<file path="src/rtl/fetch_unit_if.sv">
// Instruction-memory request/response bundle for the fetch unit.
// master: fetch unit (issues requests); slave: instruction memory.
interface fetch_unit_if;
    logic        imem_req;
    logic [31:0] imem_addr;
    logic        imem_ack;
    logic [31:0] imem_rdata;

    modport master (
        output imem_req,
        output imem_addr,
        input  imem_ack,
        input  imem_rdata
    );

    modport slave (
        input  imem_req,
        input  imem_addr,
        output imem_ack,
        output imem_rdata
    );
endinterface

</file>
<file path="src/rtl/fetch_unit.sv">
// Instruction fetch stage and program counter for the MIPS231 single-cycle core.
// Requests a word over the imem req/ack bundle, latches it, strobes exec for one
// cycle, then advances the PC according to pcsel.
// Optional feature macro: FETCH_TIMEOUT_EN (fetch watchdog with sticky fault).
module fetch_unit #(
    parameter logic [31:0] RESET_PC = 32'h0000_0000,
    parameter int unsigned TIMEOUT  = 16
) (
    input  logic               clk,
    input  logic               reset,
    input  logic               run,
    input  logic [1:0]         pcsel,
    input  logic [31:0]        rs_data,
    fetch_unit_if.master       imem,
    output logic [31:0]        instr,
    output logic [31:0]        pc,
    output logic [31:0]        pc_plus4,
    output logic               exec,
    output logic               fault
);

    typedef enum logic [1:0] {
        IDLE  = 2'd0,
        FETCH = 2'd1,
        EXEC  = 2'd2
`ifdef FETCH_TIMEOUT_EN
        ,
        FAULT = 2'd3
`endif
    } state_t;

    state_t      state;
    state_t      state_next;
    logic        req_c;
    logic        exec_c;
    logic [31:0] next_pc;

    // Low two bits of the JR target are forced to zero.
    logic        unused_bits;
    assign unused_bits = ^{rs_data[1:0], (TIMEOUT != 0)};

`ifdef FETCH_TIMEOUT_EN
    // Counter only needs to hold 0..TIMEOUT-1: the cycle that would reach
    // TIMEOUT goes straight to FAULT instead of storing the value.
    localparam int unsigned CNT_W = (TIMEOUT > 1) ? $clog2(TIMEOUT) : 1;
    localparam logic [CNT_W-1:0] CNT_LAST = CNT_W'(TIMEOUT - 1);

    logic [CNT_W-1:0] wait_cnt;
`endif

    assign pc_plus4       = pc + 32'd4;
    assign imem.imem_req  = req_c;
    assign imem.imem_addr = pc;
    assign exec           = exec_c;

    // State register
    always_ff @(posedge clk) begin
        if (reset) begin
            state <= IDLE;
        end else begin
            state <= state_next;
        end
    end

    // Next-state and Moore outputs
    always_comb begin
        state_next = state;
        req_c      = 1'b0;
        exec_c     = 1'b0;
        case (state)
            IDLE: begin
                if (run) begin
                    state_next = FETCH;
                end
            end
            FETCH: begin
                req_c = 1'b1;
                if (imem.imem_ack) begin
                    state_next = EXEC;
                end
`ifdef FETCH_TIMEOUT_EN
                else if (wait_cnt == CNT_LAST) begin
                    state_next = FAULT;
                end
`endif
            end
            EXEC: begin
                exec_c     = 1'b1;
                state_next = run ? FETCH : IDLE;
            end
`ifdef FETCH_TIMEOUT_EN
            FAULT: begin
                state_next = FAULT;
            end
`endif
            default: begin
                state_next = IDLE;
            end
        endcase
    end

    // Next-PC selection from pcsel and the latched instruction
    always_comb begin
        next_pc = pc_plus4;
        case (pcsel)
            2'b00: next_pc = pc_plus4;
            2'b01: next_pc = pc_plus4 + {{14{instr[15]}}, instr[15:0], 2'b00};
            2'b10: next_pc = {pc_plus4[31:28], instr[25:0], 2'b00};
            2'b11: next_pc = {rs_data[31:2], 2'b00};
            default: next_pc = pc_plus4;
        endcase
    end

    // Instruction latch on accepted ack; PC update at the end of EXEC
    always_ff @(posedge clk) begin
        if (reset) begin
            pc    <= RESET_PC;
            instr <= '0;
        end else begin
            if (state == FETCH && imem.imem_ack) begin
                instr <= imem.imem_rdata;
            end
            if (state == EXEC) begin
                pc <= next_pc;
            end
        end
    end

`ifdef FETCH_TIMEOUT_EN
    // Wait counter: cleared on entry to FETCH, counts FETCH cycles without ack
    always_ff @(posedge clk) begin
        if (reset) begin
            wait_cnt <= '0;
        end else if (state != FETCH) begin
            wait_cnt <= '0;
        end else if (!imem.imem_ack && wait_cnt != CNT_LAST) begin
            wait_cnt <= wait_cnt + 1'b1;
        end
    end

    // FAULT is absorbing until reset, so the flag is sticky by construction
    always_comb begin
        fault = (state == FAULT);
    end
`else
    assign fault = 1'b0;
`endif

endmodule

</file>
<file path="src/flat_wrapper.sv">
// flat-port wrapper written by rule: the top's interface ports become plain ports
module fetch_unit_flat 
#(
    parameter logic [31:0] RESET_PC = 32'h0000_0000,
    parameter int unsigned TIMEOUT  = 16
)
  (clk, reset, run, pcsel, rs_data, instr, pc, pc_plus4, exec, fault, imem_imem_req, imem_imem_addr, imem_imem_ack, imem_imem_rdata);
  fetch_unit_if imem_i ();
  input  logic clk;
  input  logic reset;
  input  logic run;
  input  logic [1:0] pcsel;
  input  logic [31:0] rs_data;
  output logic [31:0] instr;
  output logic [31:0] pc;
  output logic [31:0] pc_plus4;
  output logic exec;
  output logic fault;
  output wire logic [$bits(imem_i.imem_req)-1:0] imem_imem_req;
  output wire logic [$bits(imem_i.imem_addr)-1:0] imem_imem_addr;
  input wire logic [$bits(imem_i.imem_ack)-1:0] imem_imem_ack;
  input wire logic [$bits(imem_i.imem_rdata)-1:0] imem_imem_rdata;
  assign imem_imem_req = imem_i.imem_req;
  assign imem_imem_addr = imem_i.imem_addr;
  assign imem_i.imem_ack = imem_imem_ack;
  assign imem_i.imem_rdata = imem_imem_rdata;
  fetch_unit #(.RESET_PC(RESET_PC), .TIMEOUT(TIMEOUT)) u_core (.clk(clk), .reset(reset), .run(run), .pcsel(pcsel), .rs_data(rs_data), .imem(imem_i), .instr(instr), .pc(pc), .pc_plus4(pc_plus4), .exec(exec), .fault(fault));
endmodule
</file>
<file path="config.mk">
export PLATFORM = ihp-sg13g2
export DESIGN_NAME = fetch_unit_flat
export DESIGN_NICKNAME = d
export VERILOG_FILES = /design/src/rtl/fetch_unit_if.sv /design/src/rtl/fetch_unit.sv /design/src/flat_wrapper.sv
export SDC_FILE = /design/constraint.sdc
export NUM_CORES = 1
export LEC_CHECK = 0
export BUFFER_PORTS_ARGS = -buffer_cell sg13g2_buf_2
export CAP_MARGIN = 40
export CORE_MARGIN = 22
export CORE_UTILIZATION = 40
export DETAILED_ROUTE_END_ITERATION = 12
export GPL_TIMING_DRIVEN = 0
export PLACE_DENSITY = 0.7
export SETUP_SLACK_MARGIN = 0.05
export SLEW_MARGIN = 20
export SYNTH_ARGS = -nofsm -noshare
export SYNTH_HDL_FRONTEND = slang
export SYNTH_SLANG_ARGS = --single-unit
export TNS_END_PERCENT = 20
</file>
<file path="constraint.sdc">
create_clock -name clk -period 4.2 [get_ports clk]
set_input_delay 0.21 -clock clk [delete_from_list [all_inputs] [get_ports clk]]
set_output_delay 0.21 -clock clk [all_outputs]
set_load 0.01 [all_outputs]
</file>
<file path="ihp-sg13g2_excerpts/config.mk">
# Excerpt of ihp-sg13g2/config.mk
# The design's config.mk overrides what is set with ?=.
export DONT_USE_CELLS += \
sg13g2_lgcp_1 \
sg13g2_sighold \
sg13g2_slgcp_1 \
sg13g2_dfrbp_2
export IO_PLACER_V ?= Metal2
export IO_PLACER_H ?= Metal3
export CORE_MARGIN ?= 17.5
export PLACE_DENSITY ?= 0.65
export MIN_ROUTING_LAYER    ?= Metal2
export MAX_ROUTING_LAYER    ?= Metal5
</file>
<file path="ihp-sg13g2_excerpts/tech.lef">
# Excerpt of ihp-sg13g2/lef/sg13g2_tech.lef
LAYER Metal1
  TYPE ROUTING ;
  DIRECTION HORIZONTAL ;
  PITCH 0.42 ;
  WIDTH 0.16 ;
END Metal1
LAYER Metal2
  TYPE ROUTING ;
  DIRECTION VERTICAL ;
  PITCH 0.48 ;
  WIDTH 0.20 ;
END Metal2
LAYER Metal3
  TYPE ROUTING ;
  DIRECTION HORIZONTAL ;
  PITCH 0.42 ;
  WIDTH 0.20 ;
END Metal3
LAYER Metal4
  TYPE ROUTING ;
  DIRECTION VERTICAL ;
  PITCH 0.48 ;
  WIDTH 0.20 ;
END Metal4
LAYER Metal5
  TYPE ROUTING ;
  DIRECTION HORIZONTAL ;
  PITCH 0.42 ;
  WIDTH 0.20 ;
END Metal5
# Excerpt of ihp-sg13g2/lef/sg13g2_stdcell.lef
SITE CoreSite
  CLASS CORE ;
  SIZE 0.48 BY 3.78 ;
END CoreSite
</file>
<file path="ihp-sg13g2_excerpts/setRC.tcl">
# Excerpt of ihp-sg13g2/setRC.tcl
# kohm/um and pF/um, for estimates until the routed wires are extracted.
set_layer_rc -layer Metal2 -resistance 2.53519E-03 -capacitance 1.69121E-04
set_layer_rc -layer Metal3 -resistance 1.54329E-03 -capacitance 1.82832E-04
set_layer_rc -layer Metal4 -resistance 6.31424E-04 -capacitance 1.66454E-04
set_layer_rc -layer Metal5 -resistance 6.84051E-04 -capacitance 8.57431E-05
set_wire_rc -signal -resistance 2.07259E-03 -capacitance 1.73072E-04
set_wire_rc -clock -resistance 2.48603E-03 -capacitance 1.44812E-04
</file>
<file path="ihp-sg13g2_excerpts/cells.lib">
/* Parts of the Liberty data used for synthesis and timing (excerpt, values as in the source). It
   holds, for a selection of cell families, the type with the most instances after synthesis. Some
   cells of the worst setup path after layout are included. Delay tables are given for some arcs of
   that path. Other cells, attributes and tables are omitted. */
/* ihp-sg13g2/lib/sg13g2_stdcell_typ_1p20V_25C.lib */
library (sg13g2_stdcell_typ_1p20V_25C) {
  delay_model : table_lookup;
  capacitive_load_unit (1,pf);
  leakage_power_unit : "1pW";
  time_unit : "1ns";
  voltage_unit : "1V";
  nom_temperature : 25;
  nom_voltage : 1.2;
  operating_conditions (sg13g2_stdcell_typ_1p20V_25C) {
    process : 1;
    temperature : 25;
    voltage : 1.2;
  }
  lu_table_template (TIMING_DELAY_7x7ds1) {
    variable_1 : input_net_transition;
    variable_2 : total_output_net_capacitance;
  }
  cell (sg13g2_a21oi_1) {
    area : 9.072;
    cell_leakage_power : 114.477;
    pin (Y) {
      direction : "output";
      function : "!((A1*A2)+B1)";
      max_capacitance : 0.3;
    }
    pin (A1) {
      direction : "input";
      capacitance : 0.00301392;
    }
    pin (A2) {
      direction : "input";
      capacitance : 0.00304949;
    }
    pin (B1) {
      direction : "input";
      capacitance : 0.00287829;
    }
  }
  cell (sg13g2_and2_1) {
    area : 9.072;
    pin (X) {
      direction : "output";
      function : "(A*B)";
      max_capacitance : 0.3;
      timing () {
        related_pin : "B";
        timing_sense : positive_unate;
        timing_type : combinational;
        cell_rise (TIMING_DELAY_7x7ds1) {
          index_1 ("0.0186, 0.0966, 0.174, 0.3294, 0.6408, 1.263, 2.5074");
          index_2 ("0.001, 0.0234, 0.039, 0.0648, 0.108, 0.18, 0.3");
          values ( \
            "0.0708644, 0.139707, 0.183297, 0.254913, 0.374553, 0.573992, 0.906072", \
            "0.101782, 0.171414, 0.21506, 0.286705, 0.406499, 0.60576, 0.938076", \
            "0.12286, 0.19369, 0.237393, 0.309169, 0.428788, 0.628273, 0.960245", \
            "0.153264, 0.226618, 0.270243, 0.341977, 0.461873, 0.661303, 0.993491", \
            "0.194895, 0.275986, 0.319144, 0.390797, 0.510158, 0.709518, 1.04161", \
            "0.249501, 0.343695, 0.388548, 0.460117, 0.57928, 0.778562, 1.11102", \
            "0.321032, 0.436225, 0.485923, 0.559083, 0.679413, 0.879465, 1.2122" \
          );
        }
      }
    }
    pin (A) {
      direction : "input";
      capacitance : 0.00254256;
    }
    pin (B) {
      direction : "input";
      capacitance : 0.00253612;
    }
  }
  cell (sg13g2_buf_1) {
    area : 7.2576;
    cell_leakage_power : 110.317;
    pin (X) {
      direction : "output";
      function : "A";
      max_capacitance : 0.3;
    }
    pin (A) {
      direction : "input";
      capacitance : 0.00226339;
    }
  }
  cell (sg13g2_buf_8) {
    area : 23.5872;
    pin (X) {
      direction : "output";
      function : "A";
      max_capacitance : 2.4;
      timing () {
        related_pin : "A";
        timing_sense : positive_unate;
        timing_type : combinational;
        cell_rise (TIMING_DELAY_7x7ds1) {
          index_1 ("0.0186, 0.0966, 0.174, 0.3294, 0.6408, 1.263, 2.5074");
          index_2 ("0.001, 0.1872, 0.312, 0.5184, 0.864, 1.44, 2.4");
          values ( \
            "0.0558704, 0.128711, 0.172578, 0.244419, 0.365035, 0.565099, 0.898737", \
            "0.0936785, 0.167695, 0.211413, 0.283443, 0.403843, 0.604508, 0.938082", \
            "0.118276, 0.194256, 0.23788, 0.309986, 0.430223, 0.630608, 0.964049", \
            "0.153844, 0.234287, 0.277558, 0.348997, 0.468887, 0.668695, 1.00243", \
            "0.202884, 0.292883, 0.335451, 0.406911, 0.526009, 0.725633, 1.05896", \
            "0.269509, 0.377137, 0.419155, 0.489546, 0.608051, 0.806617, 1.13888", \
            "0.359444, 0.487487, 0.536873, 0.606497, 0.725066, 0.923544, 1.25452" \
          );
        }
      }
    }
    pin (A) {
      direction : "input";
      capacitance : 0.00856578;
    }
  }
  cell (sg13g2_nand2_1) {
    area : 7.2576;
    cell_leakage_power : 81.2456;
    pin (Y) {
      direction : "output";
      function : "!(A*B)";
      max_capacitance : 0.3;
    }
    pin (A) {
      direction : "input";
      capacitance : 0.00288593;
    }
    pin (B) {
      direction : "input";
      capacitance : 0.00297812;
    }
  }
  cell (sg13g2_o21ai_1) {
    area : 9.072;
    pin (Y) {
      direction : "output";
      function : "!((A1+A2)*B1)";
      max_capacitance : 0.3;
      timing () {
        related_pin : "A2";
        timing_sense : negative_unate;
        timing_type : combinational;
        cell_fall (TIMING_DELAY_7x7ds1) {
          index_1 ("0.0186, 0.0966, 0.174, 0.3294, 0.6408, 1.263, 2.5074");
          index_2 ("0.001, 0.0234, 0.039, 0.0648, 0.108, 0.18, 0.3");
          values ( \
            "0.0393224, 0.133673, 0.19786, 0.304057, 0.481726, 0.777599, 1.27088", \
            "0.0625656, 0.168741, 0.233757, 0.340186, 0.518086, 0.81456, 1.30742", \
            "0.0752713, 0.197652, 0.26575, 0.373535, 0.551716, 0.848064, 1.34173", \
            "0.0903018, 0.244209, 0.320506, 0.435625, 0.617644, 0.914489, 1.40805", \
            "0.105905, 0.314431, 0.408094, 0.540585, 0.739224, 1.04678, 1.54334", \
            "0.119384, 0.412472, 0.536391, 0.703169, 0.938571, 1.28172, 1.80436", \
            "0.127418, 0.532428, 0.707497, 0.935265, 1.23622, 1.65535, 2.25106" \
          );
        }
      }
    }
    pin (A1) {
      direction : "input";
      capacitance : 0.00337155;
    }
    pin (A2) {
      direction : "input";
      capacitance : 0.0033406;
    }
    pin (B1) {
      direction : "input";
      capacitance : 0.00320963;
    }
  }
}
</file>
== After elaboration in Yosys (flattened, before gate mapping) ==
Cells that the tools add are included.

* Register bits: 66
* Input bits: 70
* Output and inout port bits: 131

* $add $sub $neg: 2
* Equal/unequal tests: 7
* Multiplexer cells: 7
* Reductions and logical operators: 4

{| class="wikitable"
|+ Operator list
! cell !! count
|-
| $pmux 32 s4 || 1
|-
| $add 32x3->32 const B || 1
|-
| $add 32x32->32 || 1
|-
| $eq 2x2->1 const B || 3
|-
| $pmux 2 s3 || 1
|-
| $eq 2x1->1 const B || 2
|-
| $logic_not 2->1 || 2
|-
| $mux 2 || 2
|-
| $ne 2x2->1 const B || 2
|-
| $mux 1 || 3
|-
| $reduce_and 2->1 || 1
|-
| $logic_and 1x1->1 || 1
|}

== Longest topological paths before layout ==
* Depth after elaboration: 3
* Depth in mapped cells: 17
* Mapped depth without buffers: 13

== Least setup slack after synthesis ==
Ideal clock, no wire load.

* Path type: register to register
* Start: register u_core.pc[9] (netlist: u_core.imem.imem_addr[9])
* End: register u_core.pc[30] (netlist: u_core.imem.imem_addr[30])
* Data arrival time: 2173 ps
* Data required time: 4078 ps
* Slack: 1905 ps
* Stages on the path, launching flop included: 18
* Buffers on the path: 5
* Period minus slack after synthesis: 2295 ps
* Cells stage by stage: dfrbpq_1 > buf_8 > nand4_1 > buf_2 > nor4_2 > buf_4 > xnor2_1 > a221oi_1 > or3_1 > a221oi_1 > a221oi_1 > buf_4 > a221oi_1 > buf_2 > mux2_1 > mux2_1 > o21ai_1 > o21ai_1

* Word-level cells in the longest chain between the ends: 3

{| class="wikitable"
|+ Ends and longest elaborated chain
! element !! RTL line !! RTL
|-
| start, declared || fetch_unit.sv:16 || <nowiki>output logic [31:0] pc,</nowiki>
|-
| start signal, assigned || fetch_unit.sv:124 || <nowiki>pc <= next_pc;</nowiki>
|-
| $add 32x3->32 || fetch_unit.sv:51 || <nowiki>assign pc_plus4 = pc + 32'd4;</nowiki>
|-
| via pc_plus4[14] || flat_wrapper.sv:16 || <nowiki>output logic [31:0] pc_plus4;</nowiki>
|-
| $add 32x32->32 || fetch_unit.sv:107 || <nowiki>2'b01: next_pc = pc_plus4 + {{14{instr[15]}}, instr[15:0], 2'b00};</nowiki>
|-
| $pmux 32 s4 || fetch_unit.sv:105 || <nowiki>case (pcsel)</nowiki>
|}

The timed path passes the listed nets, and every way through them passes these cells.
A chain may end at the register's enable or synchronous reset.

== Final worst setup path ==
* Start: register u_core.pc[2] (netlist: u_core.imem.imem_addr[2])
* End: register u_core.pc[18] (netlist: u_core.imem.imem_addr[18])

* Word-level cells in the longest chain between the ends: 3

{| class="wikitable"
|+ Ends and longest elaborated chain
! element !! RTL line
|-
| $add 32x3->32 * || fetch_unit.sv:51
|-
| $add 32x32->32 || fetch_unit.sv:107
|-
| $pmux 32 s4 * || fetch_unit.sv:105
|}

Every way passes the cells marked *; elsewhere a longest branch is shown, timed or not.

== Cells and area after synthesis, for the excerpt's cell types ==
{| class="wikitable"
|+ Instances and area
! library cell !! count !! total area (sq um)
|-
| nand2_1 || 158 || 1146.7
|-
| buf_1 || 101 || 733.0
|-
| a21oi_1 || 98 || 889.1
|-
| o21ai_1 || 66 || 598.8
|-
| and2_1 || 25 || 226.8
|-
| buf_8 || 6 || 141.5
|-
| other types (35) || 464 || 7476.7
|-
| total || 918 || 11212.5
|}

== Worst setup path after layout, arc by arc ==
Loads are pin plus wire capacitance. Wire resistance can move a delay away from a plain table lookup.

* Path type: register to register
* Clock arrival at the launching flip-flop: 0.2952 ns

{| class="wikitable"
|+ Arcs
! library cell !! arc !! transitions !! wire delay to the input (ns) !! input slew (ns) !! fanout !! output load (pF) !! cell delay (ns)
|-
| dfrbpq_1 || CLK->Q || rise->rise || 0.0000 || 0.0283 || 5 || 0.0542 || 0.3108
|-
| buf_16 || A->X || rise->rise || 0.0016 || 0.2239 || 3 || 0.0164 || 0.1326
|-
| buf_1 || A->X || rise->rise || 0.0002 || 0.0282 || 8 || 0.0375 || 0.1588
|-
| and3_2 || A->X || rise->rise || 0.0002 || 0.1580 || 3 || 0.0284 || 0.2223
|-
| buf_8 || A->X || rise->rise || 0.0002 || 0.0837 || 3 || 0.0188 || 0.0944
|-
| buf_1 || A->X || rise->rise || 0.0002 || 0.0256 || 8 || 0.0423 || 0.1705
|-
| nand3_1 || B->Y || rise->fall || 0.0008 || 0.1772 || 1 || 0.0061 || 0.1333
|-
| xor2_1 || B->X || fall->rise || 0.0000 || 0.0930 || 3 || 0.0149 || 0.1611
|-
| o21ai_1 || A2->Y || rise->fall || 0.0001 || 0.1549 || 1 || 0.0050 || 0.0931
|-
| o21ai_1 || A2->Y || fall->rise || 0.0000 || 0.0542 || 3 || 0.0181 || 0.1945
|-
| a221oi_1 || B2->Y || rise->fall || 0.0004 || 0.2075 || 1 || 0.0039 || 0.1222
|-
| a221oi_1 || B2->Y || fall->rise || 0.0000 || 0.0856 || 1 || 0.0113 || 0.2244
|-
| buf_4 || A->X || rise->rise || 0.0002 || 0.2026 || 2 || 0.0108 || 0.1586
|-
| buf_1 || A->X || rise->rise || 0.0002 || 0.0369 || 8 || 0.0483 || 0.1922
|-
| and2_1 || B->X || rise->rise || 0.0008 || 0.2015 || 1 || 0.0033 || 0.1354
|-
| buf_2 || A->X || rise->rise || 0.0000 || 0.0337 || 5 || 0.0303 || 0.1081
|-
| a21o_1 || A2->X || rise->rise || 0.0004 || 0.0711 || 2 || 0.0102 || 0.1363
|-
| and2_1 || B->X || rise->rise || 0.0001 || 0.0592 || 2 || 0.0083 || 0.1095
|-
| a21oi_1 || A2->Y || rise->fall || 0.0001 || 0.0515 || 1 || 0.0042 || 0.0698
|-
| o21ai_1 || A1->Y || fall->rise || 0.0000 || 0.0704 || 1 || 0.0089 || 0.1417
|}

* Data arrival time: 3.3707 ns
* Data required time: 4.3574 ns
* Slack: 0.9868 ns

==> results.yml <==
run_status:
  status: "finished, violations left"
  violations: "fanout limit"
power:
  power_mw: 1.87
  static-leakage-power_nw: 886
  p_sw_uw: 371
  sw_frac_of_total_pct: 19.8
  p_comb_share_pct: 11.2
  p_int_mw: 1.50
  power_density_nw_per_um2: 128
  seqPwrFrac_pct: 45.8
  peakVddDrop_uv: 3020
  clock_power_share_pct: 43.0
die:
  chipHeight_um: 211
  rows: 44
  ios: 201
  die_area_sq_um: 44700
  die_width_um: 211
  core_area_sq_um: 27800
  start_util_pct: 40.4
  tap-cell-count: 0
layout:
  n_fill_cell: 1734
  multiInputGateArea_sq_um: 6620
  areaGrowthSynthToFinish_pct: 30.3
  drive_gt1_share_pct: 19.6
  antenna_cells: 0
  final-seq-area_sq_um: 3140
  nNetsFinal: 1325
synth:
  yosysTopAreaCell: "dfrbpq_1"
  ys_ff_latch: 64
  synth_area_sq_um: 11200
  synth_area_leaders: "dfrbpq_1 (28%), nand2_1 (10%), a21oi_1 (7.9%)"
  yosysWarningCount: 1
  synth_common_cells: "nand2_1 (158), buf_1 (101), a21oi_1 (98)"
  synth_cell_types: 41
  synth_ff_type: "dfrbpq_1"
  yosys.cell_count.top_type: "nand2_1"
  ys_seq_area_share_pct: 28.0
  synth_top_cell_area_share_pct: 28.0
  synth_cells: 918
  avgSynthCellArea_sq_um: 12.2
min_path:
  hp-class: "primary input to flip-flop"
  whs_path_depth: 3
timing:
  setup_violations: 0
  fanout_violations: 1
  clock.fmax_ghz: 0.311
  setup_tns_ns: 0
  fin_crit_ns: 3.21
  period_share_pct: 76.5
  rsz0062_at_grt: "no"
  max_slew_margin_pct: 85.3
  clock_skew_ns: 0.0167
  tightest_slew_ns: 0.368
  hold_viol: 0
  drv_slew: 0
critical_path:
  r2r_cells: 19
  worst-path-max-fanout: 8
  startpoint_type: "flip-flop"
  cp-end-kind: "flip-flop"
  crit_type: "flip-flop to flip-flop"
  cp.required_ns: 4.36
  cp_data_arrival_time_ns: 3.37
placement:
  dpl.hpwl_um: 30200
  io_buffers: 188
  place.gp.congestion: 0.579
route:
  wl_metal4_um: 2390
  drt_iter0_drc: 642
  wl_per_cell_um: 29.2
  drc: 0
  drt-metal2-wl_um: 17100
  ant_nets: 0
  wl_um: 36500
  metal3WireLength_um: 16800
  vias_per_cell: 6.00
  vias: 7514
  dr.pass1.iters: 5
clock_tree:
  cts_tree: "done"
  cts_resized: 0
  clockBufferDepth: 2
  cts_root_buf: "buf_8"
  cts.sinks: 64
  cts_made_buffers: 17
  htreeDepth: 4
  path_clk_slew_ns: 0.03
  postCtsHoldBufs: 0
  clk_latency_ns: 0.31
  post-cts-setup-buffer-count: 0
global_routing:
  grt_usage_pct: 10.8
  first_global_vias: 7231
  grt_pass1_wl_um: 53300
  antenna_found_initial: 0
  grt_max_degree: 17
  grt_overflow: 0
job:
  cap_violations: 0
cells by family after synthesis:
kind of cell | Yosys count | share of synthesized area, %
XOR/XNOR | 52 | 6.73
AO/OA/AOI/OAI | 217 | 19.6
buffers and inverters | 184 | 12.9
flip-flops | 64 | 28.0
multiplexers | 23 | 3.72
AND/OR/NAND/NOR | 376 | 29.0
other | 2 | 0.129
cells in the final DEF (no fill, tap or decap), types with 15 or more instances in the layout:
master / netlist / final
tiehi: 1 / 64
nand3_1: 28 / 28
buf_16: 1 / 17
a221oi_1: 29 / 29
nand4_1: 18 / 18
and2_1: 25 / 25
buf_2: 9 / 197
inv_1: 57 / 57
mux2_1: 23 / 23
nor2_1: 56 / 56
dfrbpq_1: 64 / 64
a21oi_1: 98 / 98
nand2_1: 158 / 158
nand2b_1: 15 / 15
buf_1: 101 / 162
xnor2_1: 43 / 43
o21ai_1: 66 / 66
nor3_1: 26 / 26
path summary, 6_finish.rpt:
| path | slack, ns | from | endpoint |
|---|---|---|---|
| worst max-delay path | 0.99 | u_core.imem.imem_addr[2] | u_core.imem.imem_addr[18] |
| worst min-delay path | 0.07 | imem_imem_rdata[21] | u_core.instr[21] |
| worst max register to register | 0.99 | u_core.imem.imem_addr[2] | u_core.imem.imem_addr[18] |
| worst min register to register | 0.30 | u_core.instr[26] | u_core.instr[26] |
worst max-delay path: stages, from the launching register on:
cell      delay, ns
dfrbpq_1       0.31
buf_16         0.13
buf_1          0.16
and3_2         0.22
buf_8          0.09
buf_1          0.17
nand3_1        0.13
xor2_1         0.16
o21ai_1        0.09
o21ai_1        0.19
a221oi_1       0.12
a221oi_1       0.22
buf_4          0.16
buf_1          0.19
and2_1         0.14
buf_2          0.11
a21o_1         0.14
and2_1         0.11
a21oi_1        0.07
o21ai_1        0.14
power groups by stage:
stage          sequential [mW]  combinational [mW]  clock [mW]
5_1_grt                  0.857               0.230       0.841
4_1_cts                  0.856               0.207       0.817
3_3_place_gp             0.863               0.193           0
2_1_floorplan            0.864               0.112           0
6_report                 0.856               0.210       0.804
3_5_place_dp             0.863               0.205           0
layer usage:
metal	GRT usage (%)	part of all wire, %
Metal5	0	0.59
Metal4	0.279	6.5
Metal3	18.1	46
Metal2	25.6	47
final cells by class:
cell class | instances | share of cell area [%]
repair buffers | 249 | 14.7
flip-flops and latches | 64 | 21.5
inverters | 59 | 2.22
tie cells | 71 | 3.53
clock buffers | 17 | 5.13
plain buffers | 125 | 7.65
multi-input cells | 668 | 45.3
flip-flops by register name, indices dropped and copies added (netlist names):
register               cells
u_core.imem.imem_addr     30
u_core.state               2
u_core.instr              32
stage by stage:
| step | setup WS (ns) | area [sq um] | utilization [%] | hold slack [ns] | cells |
|---|---|---|---|---|---|
| 6_report | 0.987 | 14600 | 52.6 | 0.0749 | 1253 |
| 5_1_grt | 0.778 | 14600 | 52.6 | 0.0299 | 1253 |
| 4_1_cts | 1.02 | 14600 | 52.6 | 0.0524 | 1253 |
| 3_5_place_dp | 1.02 | 13900 | 49.9 | 0.294 | 1236 |
| 3_3_place_gp | 1.50 | 13400 | 48.3 | 0.286 | 1175 |
| 2_1_floorplan | 1.90 | 11700 | - | 0.303 | 987 |
Power figures use the tool's default switching activity.
